$ cat config.mk
export PLATFORM = asap7
export DESIGN_NAME = desc_feeder
export DESIGN_NICKNAME = d
export VERILOG_FILES = /design/src/rtl/desc_feeder.sv
export SDC_FILE = /design/constraint.sdc
export NUM_CORES = 1
export LEC_CHECK = 0
export BUFFER_PORTS_ARGS = -buffer_cell BUFx2_ASAP7_75t_R
export CAP_MARGIN = 10
export CELL_PAD_IN_SITES_DETAIL_PLACEMENT = 1
export CELL_PAD_IN_SITES_GLOBAL_PLACEMENT = 2
export CORE_MARGIN = 1
export CORE_UTILIZATION = 45
export CORNER = BC
export DETAILED_ROUTE_END_ITERATION = 12
export GPL_TIMING_DRIVEN = 0
export PLACE_DENSITY_LB_ADDON = 0.1
export SYNTH_ARGS = -nofsm -noshare
export SYNTH_HDL_FRONTEND = slang
export SYNTH_SLANG_ARGS = --single-unit
$ cat constraint.sdc
# times in ps, capacitances in fF
create_clock -name clk -period 450 [get_ports clk]
set_clock_uncertainty 15 [all_clocks]
set_input_delay 45 -clock clk [delete_from_list [all_inputs] [get_ports clk]]
set_output_delay 45 -clock clk [all_outputs]
set_load 2 [all_outputs]
$ cat src/rtl/desc_feeder.sv
// desc_feeder
// ---------------------------------------------------------------------------
// Transmit side of the descriptor-load interface into the 16x16 NCC PE grid.
// Takes a descriptor as a stream of PIX_W-bit pixels and packs four pixels
// per word, with the first pixel in the top byte. Packed words go through a
// small FIFO. They are then handed to the NCC one at a time with a
// ready/acknowledge handshake. Completion is flagged when every word has
// been acknowledged.
//
// Ports:
//   clk                  rising-edge clock
//   rst                  asynchronous, active-low reset
//   start                begin a new descriptor load (honoured in IDLE only)
//   pix_valid/pix_data   upstream pixel stream
//   pix_ready            pixel accepted when pix_valid && pix_ready
//   desc_data            packed word presented to the NCC
//   desc_data_ready      desc_data valid, held until acknowledged
//   done_with_desc_data  NCC acknowledge of the presented word
//   busy                 load in progress (LOAD or DONE)
//   desc_loaded          one-cycle pulse after the final acknowledge
//   word_count           words acknowledged so far (wraps on the final one)
//   start_err            sticky flag: start seen while busy
//
// Optional build macro DESC_FEEDER_CHECKSUM_EN adds desc_checksum, the
// 16-bit modular sum of every pixel accepted since the last start.
// ---------------------------------------------------------------------------
module desc_feeder #(
  parameter int NUM_WORDS  = 64,
  parameter int FIFO_DEPTH = 4,
  parameter int PIX_W      = 8
) (
  input  logic                         clk,
  input  logic                         rst,
  input  logic                         start,
  input  logic                         pix_valid,
  input  logic [PIX_W-1:0]             pix_data,
  output logic                         pix_ready,
  output logic [4*PIX_W-1:0]           desc_data,
  output logic                         desc_data_ready,
  input  logic                         done_with_desc_data,
  output logic                         busy,
  output logic                         desc_loaded,
  output logic [$clog2(NUM_WORDS)-1:0] word_count,
  output logic                         start_err
`ifdef DESC_FEEDER_CHECKSUM_EN
  ,
  output logic [15:0]                  desc_checksum
`endif
);

  localparam int WORD_W = 4 * PIX_W;
  localparam int WC_W   = $clog2(NUM_WORDS);
  localparam int PC_W   = $clog2(4 * NUM_WORDS) + 1;
  localparam int AW     = $clog2(FIFO_DEPTH);

  localparam logic [PC_W-1:0] PIX_TOTAL = PC_W'(4 * NUM_WORDS);
  localparam logic [WC_W-1:0] WORD_LAST = WC_W'(NUM_WORDS - 1);
  localparam logic [AW:0]     FIFO_FULL = (AW + 1)'(FIFO_DEPTH);

  typedef enum logic [1:0] {IDLE, LOAD, DONE} state_t;

  state_t              state_q, state_d;
  logic [PC_W-1:0]     pix_cnt_q;
  logic [1:0]          byte_cnt_q;
  logic [3*PIX_W-1:0]  pack_q;
  logic [WORD_W-1:0]   mem_q [FIFO_DEPTH];
  logic [AW-1:0]       wr_ptr_q, rd_ptr_q;
  logic [AW:0]         fifo_cnt_q;
  logic [WORD_W-1:0]   data_q;
  logic                ready_q;
  logic                ack_prev_q;
  logic [WC_W-1:0]     word_cnt_q;
  logic                err_q;

  logic pix_acc, push, pop, ack, last_ack, start_acc, fifo_full, fifo_empty;

  assign fifo_full  = (fifo_cnt_q == FIFO_FULL);
  assign fifo_empty = (fifo_cnt_q == '0);
  assign pix_ready  = (state_q == LOAD) && (pix_cnt_q < PIX_TOTAL) && !fifo_full;
  assign pix_acc    = pix_valid && pix_ready;
  // The fourth pixel of a group completes a word, so it is written to the
  // FIFO on the same edge that accepts the pixel.
  assign push       = pix_acc && (byte_cnt_q == 2'd3);
  // The previous-cycle-ack gate keeps ready low for at least one whole cycle
  // between words. This matches the NCC's two-state WAIT/LOAD cadence.
  assign pop        = !ready_q && !fifo_empty && !ack_prev_q;
  assign ack        = (state_q == LOAD) && ready_q && done_with_desc_data;
  assign last_ack   = ack && (word_cnt_q == WORD_LAST);
  assign start_acc  = (state_q == IDLE) && start;

  assign busy            = (state_q != IDLE);
  assign desc_loaded     = (state_q == DONE);
  assign desc_data       = data_q;
  assign desc_data_ready = ready_q;
  assign word_count      = word_cnt_q;
  assign start_err       = err_q;

  always_ff @(posedge clk or negedge rst) begin
    if (!rst) state_q <= IDLE;
    else      state_q <= state_d;
  end

  always_comb begin
    state_d = state_q;
    case (state_q)
      IDLE:    if (start)    state_d = LOAD;
      LOAD:    if (last_ack) state_d = DONE;
      DONE:                  state_d = IDLE;
      default:               state_d = IDLE;
    endcase
  end

  // FIFO storage is not reset. Occupancy is tracked by the counters below,
  // so stale entries are never observed.
  always_ff @(posedge clk) begin
    if (push) mem_q[wr_ptr_q] <= {pack_q, pix_data};
  end

  always_ff @(posedge clk or negedge rst) begin
    if (!rst) begin
      pix_cnt_q  <= '0;
      byte_cnt_q <= '0;
      pack_q     <= '0;
      wr_ptr_q   <= '0;
      rd_ptr_q   <= '0;
      fifo_cnt_q <= '0;
      data_q     <= '0;
      ready_q    <= 1'b0;
      ack_prev_q <= 1'b0;
      word_cnt_q <= '0;
      err_q      <= 1'b0;
    end else if (start_acc) begin
      pix_cnt_q  <= '0;
      byte_cnt_q <= '0;
      pack_q     <= '0;
      wr_ptr_q   <= '0;
      rd_ptr_q   <= '0;
      fifo_cnt_q <= '0;
      ready_q    <= 1'b0;
      ack_prev_q <= 1'b0;
      word_cnt_q <= '0;
      err_q      <= 1'b0;
    end else begin
      if (start && (state_q != IDLE)) err_q <= 1'b1;
      // Shifting pixels in from the bottom leaves the first pixel of the
      // group in the top byte once four have arrived.
      if (pix_acc) begin
        pix_cnt_q  <= pix_cnt_q + 1'b1;
        byte_cnt_q <= byte_cnt_q + 2'd1;
        pack_q     <= {pack_q[2*PIX_W-1:0], pix_data};
      end
      if (push) wr_ptr_q <= wr_ptr_q + 1'b1;
      if (pop) begin
        data_q   <= mem_q[rd_ptr_q];
        rd_ptr_q <= rd_ptr_q + 1'b1;
        ready_q  <= 1'b1;
      end
      if (ack) begin
        ready_q    <= 1'b0;
        word_cnt_q <= last_ack ? '0 : word_cnt_q + 1'b1;
      end
      ack_prev_q <= ack;
      case ({push, pop})
        2'b10:   fifo_cnt_q <= fifo_cnt_q + 1'b1;
        2'b01:   fifo_cnt_q <= fifo_cnt_q - 1'b1;
        default: fifo_cnt_q <= fifo_cnt_q;
      endcase
    end
  end

`ifdef DESC_FEEDER_CHECKSUM_EN
  logic [15:0] csum_q;

  always_ff @(posedge clk or negedge rst) begin
    if (!rst)         csum_q <= '0;
    else if (start_acc) csum_q <= '0;
    else if (pix_acc)   csum_q <= csum_q + 16'(pix_data);
  end

  assign desc_checksum = csum_q;
`endif

endmodule

==> impl_results.md, run 1 <==
* Status: finished clean
* Core box area at 311 µm²
* Global-route wire length before repair at 4.93 mm
* Port bufs at 55
* Area contributors post-synth: DFFHQNx1 (26%), DFFASRHQNx1 (23%), AOI21x1 (8.8%), AND2x2 (8.1%), OA211x2 (5.4%)
* Post-cts resize count at 0
* Pin count of the biggest net entering global routing at 38
* Final nets at 1,227
* Starting Density at 45.6%
* Peak supply drop at 3.66 mV
* DP HPWL at 2.19 mm
* Non-Filler Instances at 1,364
* FP Rows at 65
* Grt ovf at 0
* Crit Path Class: reg -> out
* Post-Syn Area at 142 µm²
* Total Routing Usage GR at 10.1%
* Worst Path Required at 390 ps
* Switching power at 1.18 mW
* Fraction of registers with async set/reset at 39.9%
* Sequential share of power at 41.3%
* Seq/Total Area, Yosys at 49.1%
* Overall Power at 3.39 mW
* Longest Clk Path Bufs at 3
* Crit path largest cell delay at 51 ps
* Pre-antenna DRT Iters at 4
* Setup crit start kind: flop
* Die W at 19.7 µm
* Final setup fails at 0
* Final Hold Violating Endpoints at 0
* Clk pwr share at 17.0%
* Clock Sinks at 213
* CTS H-Tree Depth at 1
* Tcrit/Tclk final at 57.7%
* Main synth FF type: DFFHQNx1
* Crit path time final at 260 ps
* Max-cap check violation count at 0
* Worst Path Max Fanout at 4
* DR WL/cell at 2.33 µm
* Cts bufs inserted at 26
* Fillers at 2,111
* Max-slew headroom at 67.4%
* DR iter-0 viols at 162
* Critical Path, Cell by Cell: INVx1 -> OR3x1 -> AND3x1 -> BUFx2
* Switch share at 34.7%
* Commonest cells in the netlist: AND2x2 (131), DFFHQNx1 (128), INVx1 (119), AOI21x1 (107), DFFASRHQNx1 (85)
* Ant diodes at 0
* CTS root buf: BUFx4
* Syn Inst Count at 1,010
* DR vias at 9,388
* Post CTS Setup Buffer Count at 0
* Max Slew Vio Count at 0
* Worst setup EP type: primary output
* Final Util at 52.3%
* Post-synthesis cell type count at 27
* Combinational fraction of design power at 41.7%
* Flops & latches, synth at 213
* Inst Count DP at 1,281
* Remaining DRCs at 0
* CTS tree: built
* Int Pwr at 2.21 mW
* Hold WC Path Type: in -> reg
* Skew-Pair Late Insertion Delay at 73 ps
* Leakage at 96.5 nW
* Post-synth top area cell: DFFHQNx1
* Layout cell share with drive strength beyond 1 at 39.5%
* Reg clk slew, reported paths at 12 ps
* Count leader, synth: AND2x2
* Crit path DAT at 200 ps
* RD Place Congestion at 0.549
* Worst-margin pin slew at 104 ps
* Top cell type's share of synthesized area at 26.3%
* Die area at 390 µm²
* DR vias/cell at 6.88
* Area Overhead vs Synth at 14.7%
* Largest delay share family, worst path: flip-flops
* Vias in the first global route at 8,945
* Unrepaired setup endpoints after global routing: false
* WP buf/inv at 2
* Reg2Reg Setup Slack at 197 ps
* Die height at 19.7 µm
* Fmax at 3.85 GHz
* Post-route setup TNS at 0 ps
* Antenna Nets Post-Route at 0
* Critical path's slowest cell: DFFASRHQNx1
* PwrDens at 20,900 nW/µm²
* I/O Pins at 56
* Synth warn at 1
* WL final at 3.18 mm
* Mapped Avg Cell Area at 0.140 µm²
-- cell type report --
class / count / area (µm²) / area share [%]
plain buffers: 82 / 6.72 / 4.14
clock buffers: 46 / 6.04 / 3.71
clock inverters: 2 / 0.0875 / 0.0538
inverters: 121 / 5.32 / 3.27
multi-input cells: 593 / 60.1 / 37.0
flip-flops and latches: 213 / 69.5 / 42.8
well taps: 130 / 3.79 / 2.33
tie cells: 85 / 3.72 / 2.29
repair buffers: 92 / 7.20 / 4.43
-- cells by family (layout without fill, tap and decap cells) --
logic type | count (synthesis) | in the layout | synth area share (%)
other cells | 1 | 85 | 0.0309
xor+xnor | 14 | 14 | 1.58
flops | 213 | 213 | 49.1
buf+inv | 203 | 343 | 8.50
compound gates | 307 | 307 | 23.6
simple gates | 272 | 272 | 17.2
-- cells in the final DEF, fill, tap and decap left out, types with 13 or more instances in the layout --
master / count
DFFHQNx1: 128
OA21x2: 51
OR3x1: 25
DFFASRHQNx1: 85
INVx1: 121
AND3x1: 13
NAND2x1: 76
AO21x1: 54
AOI21x1: 107
BUFx2: 164
OAI21x1: 29
TIEHIx1: 85
AND2x2: 131
OA211x2: 66
BUFx3: 16
BUFx8: 24
-- timing repair --
item / CTS / global route
endpoints found under the setup margin: 0 / 0
hold buffers: 34 / 1
hold endpoints to repair: 66 / 3
-- routing by layer --
metal	GRT usage [%]	up-vias	wire length [µm]
M1	-	3608	-
M2	24.2	5389	1340
M3	21.1	326	1580
M4	1.90	65	199
M5	1.65	0	63
M6	0	0	0
M7	0	-	0
-- final timing paths --
path | from | end | cells after the start
max reg2reg | state_q[0] | mem_q[2][15] | 7
max in group asynchronous | rst | desc_data[13] | 7
min | pix_data[6] | mem_q[1][6] | 5
min in group asynchronous | rst | desc_data[6] | 5
min reg2reg | mem_q[0][21] | mem_q[0][21] | 1
max | fifo_cnt_q[1] | pix_ready | 4
-- worst min-delay path, cell delays in order --
cell and delay [ps]:
BUFx2 11, BUFx2 12, BUFx2 14, AND2x2 14, AO21x1 12
-- state kept, by name, indices dropped and copies added (netlist names), 3 cells and up --
signal      count
desc_data      32
mem_q         128
word_count      6
fifo_cnt_q      3
pix_cnt_q       9
pack_q         24
-- power groups by stage --
stage	Sequential, mW	Clock [mW]	Combinational (mW)
after floorplan	1.40	0	1.18
after global routing	1.42	0.608	1.49
after detailed placement	1.42	0	1.41
after CTS	1.40	0.583	1.43
after global placement	1.42	0	1.40
final	1.40	0.577	1.41
-- stage by stage --
step	area [µm²]	setup slack [ps]	hold slack (ps)
2_1_floorplan	145	221	13.1
3_3_place_gp	153	196	21.2
3_5_place_dp	154	196	21.5
4_1_cts	162	187	0.241
5_1_grt	163	180	5.28
6_report	163	190	9.88
Power figures use the tool's default switching activity.
==> run 2, diff against run 1 <==
CORE_UTILIZATION = 42   (was 45)
clock period = 253 ps   (was 450 ps; I/O delays follow)
==> run 2 against run 1 <==
Effect of this change: critical path type is now reg -> reg; total power grew 79%; count of clock-buffer cells in the layout fell by 1; highest routed layer unchanged; via count increased by 0.24%; combinational power rose by 79%.
==> impl_results.md, run 2 (synthesis results as in run 1) <==
* Reg clk slew, reported paths at 11 ps (was 12 ps)
* Clk pwr share at 17.2% (was 17.0%)
* CTS tree: built (unchanged)
* Critical Path, Cell by Cell: OR3x1 -> AND4x1 -> AND3x1 -> BUFx3 -> BUFx3 -> NAND2x1 -> OA21x2 (was INVx1 -> OR3x1 -> AND3x1 -> BUFx2)
* Int Pwr at 3.95 mW (was 2.21 mW)
* CTS root buf: BUFx4 (unchanged)
* Hold WC Path Type: in -> reg (unchanged)
* Crit path time final at 247 ps
* Largest delay share family, worst path: simple AND/OR/NAND/NOR gates (was flip-flops)
* FP Rows at 67 (was 65)
* RD Place Congestion at 0.545 (was 0.549)
* Crit path DAT at 296 ps (was 200 ps)
* Worst setup EP type: flop (was primary output)
* DP HPWL at 2.22 mm (was 2.19 mm)
* Area Overhead vs Synth at 15.5% (was 14.7%)
* Die area at 415 µm² (was 390 µm²)
* Core box area at 331 µm² (was 311 µm²)
* Most frequent cells in the layout: BUFx2 (174), AND2x2 (131), DFFHQNx1 (128) (was BUFx2 (164), AND2x2 (131), DFFHQNx1 (128))
* Post-route setup slack at 6.22 ps (was 190 ps)
* Die W at 20.4 µm (was 19.7 µm)
* Most common cell after layout, fill and taps aside: BUFx2 (unchanged)
* Max-slew headroom at 72.5% (was 67.4%)
* CTS H-Tree Depth at 1 (unchanged)
* Post-place setup slack at -4.79 ps (was 196 ps)
* Switch share at 34.8% (was 34.7%)
* Final nets at 1,240 (was 1,227)
* Die height at 20.4 µm (was 19.7 µm)
* Port bufs at 55 (unchanged)
* Final setup fails at 0 (unchanged)
* Multi-input logic area at 60.1 µm² (about the same)
* Critical path's slowest cell: DFFASRHQNx1 (unchanged)
* Layout cell share with drive strength beyond 1 at 40.3% (was 39.5%)
* DR iter-0 viols at 123 (was 162)
* Combinational fraction of design power at 41.8% (was 41.7%)
* Pin count of the biggest net entering global routing at 36 (was 38)
* Clock Sinks at 213 (unchanged)
* Ant diodes at 0 (unchanged)
* Max-cap check violation count at 0 (unchanged)
* Vias in the first global route at 8,879 (was 8,945)
* Tcrit/Tclk final at 97.5%
* WL final at 3.26 mm (was 3.18 mm)
* Antenna Nets Post-Route at 0 (unchanged)
* Skew-Pair Late Insertion Delay at 73 ps (about the same)
* Final Util at 49.4% (was 52.3%)
* Crit Path Class: reg -> reg (was reg -> out)
* Grt ovf at 0 (unchanged)
* Cts bufs inserted at 26 (unchanged)
* Starting Density at 42.8% (was 45.6%)
* Final Hold Violating Endpoints at 0 (unchanged)
* Largest Register: mem_q (unchanged)
* Remaining DRCs at 0 (unchanged)
* Unrepaired setup endpoints after global routing: false (unchanged)
* Switching power at 2.11 mW (was 1.18 mW)
* Crit path largest cell delay at 56 ps (was 51 ps)
* Fmax at 4.05 GHz
* Most frequent CP cell: BUFx3
* PwrDens at 37,000 nW/µm² (was 20,900 nW/µm²)
* Global-route wire length before repair at 4.99 mm (was 4.93 mm)
* DR vias/cell at 6.81 (was 6.88)
* Sequential share of power at 41.0% (was 41.3%)
* Fillers at 2,251 (was 2,111)
* WP buf/inv at 2 (unchanged)
* Sequential cell area at 69.5 µm² (unchanged)
* DR vias at 9,411 (was 9,388)
* Max Slew Vio Count at 0 (unchanged)
* Pre-antenna DRT Iters at 4 (unchanged)
* Status: finished clean (unchanged)
* Worst Path Required at 302 ps (was 390 ps)
* Max reg flops at 128 (unchanged)
* Worst-margin pin slew at 87.9 ps (was 104 ps)
* Worst Path Max Fanout at 10 (was 4)
* Longest Clk Path Bufs at 3 (unchanged)
* Setup crit start kind: flop (unchanged)
* DR WL/cell at 2.36 µm (was 2.33 µm)
* Leakage at 97.4 nW (was 96.5 nW)
* Total Routing Usage GR at 9.63% (was 10.1%)
* Peak supply drop at 7.08 mV (was 3.66 mV)
* I/O Pins at 56 (unchanged)
## run 2: changes by cell type in the layout (fill, tap and decap cells not counted)
| cell | change |
|---|---|
| INVx3 | +1 |
| BUFx3 | +3 |
| OR5x2 | +2 |
| BUFx4 | -2 |
| BUFx12 | +1 |
| BUFx2 | +10 |
| OR5x1 | -2 |
## run 2: repair_timing
| item | in CTS | in global routing |
|---|---|---|
| setup buffers | 0 | 2 |
| hold buffers | 46 | 0 |
| resized for setup | 3 | 0 |
| endpoints found under the setup margin | 19 | 28 |
| hold endpoints to repair | 133 | 0 |
## run 2: path summary, 6_finish.rpt
check                                    from              end  slack (ps)  depth (start not counted)
worst min-delay path                pix_valid    byte_cnt_q[1]           2                          6
max in group asynchronous                 rst  desc_data_ready         137                          8
worst max register to register  fifo_cnt_q[2]     mem_q[1][17]           6                          7
min in group asynchronous                 rst     desc_data[7]          11                          7
worst min register to register   mem_q[0][14]     mem_q[0][14]          22                          1
worst max-delay path            fifo_cnt_q[2]     mem_q[1][17]           6                          7
## run 2: stage by stage
| stage | total power [mW] | setup TNS, ps | hold slack [ps] | cell area [µm²] | cells |
|---|---|---|---|---|---|
| after detailed placement | 5.05 | -66.8 | 21.5 | 154 | 1285 |
| final | 6.06 | 0 | 2.36 | 164 | 1381 |
| after CTS | 6.09 | 0 | 0.0323 | 164 | 1379 |
| after global placement | 5.03 | -54.3 | 21.2 | 153 | 1283 |
| after global routing | 6.28 | 0 | 0.680 | 164 | 1381 |
| after floorplan | 4.59 | 0 | -6.60 | 145 | 1094 |
## run 2: worst reg2reg max path, stage delays in order (launching register included)
cell         delay (ps)
DFFASRHQNx1          56
OR3x1                39
AND4x1               23
AND3x1               17
BUFx3                21
BUFx3                34
NAND2x1              18
OA21x2               17
## run 2: cell type report
| class | count | area share [%] |
|---|---|---|
| Sequential cell | 213 | 42.5 |
| Multi-Input combinational cell | 593 | 36.7 |
| Timing Repair Buffer | 105 | 5.00 |
| Buffer | 82 | 4.11 |
| Clock buffer | 45 | 3.70 |
| Inverter | 121 | 3.25 |
| Tap cell | 134 | 2.39 |
| Tie cell | 85 | 2.27 |
| Clock inverter | 3 | 0.0979 |
## run 2: layer usage
metal	vias to the layer above	track usage (%)	wire length (µm)
M7	-	0	0
M6	0	0	0
M5	0	1.60	67
M4	64	1.85	199
M3	330	20.1	1600
M2	5383	23.1	1390
M1	3634	-	-
## run 2: power groups by stage
stage,combinational [mW],sequential (mW),clock (mW)
2_1_floorplan,2.10,2.48,0
3_3_place_gp,2.50,2.53,0
3_5_place_dp,2.52,2.53,0
4_1_cts,2.55,2.49,1.05
5_1_grt,2.67,2.52,1.10
6_report,2.53,2.49,1.04
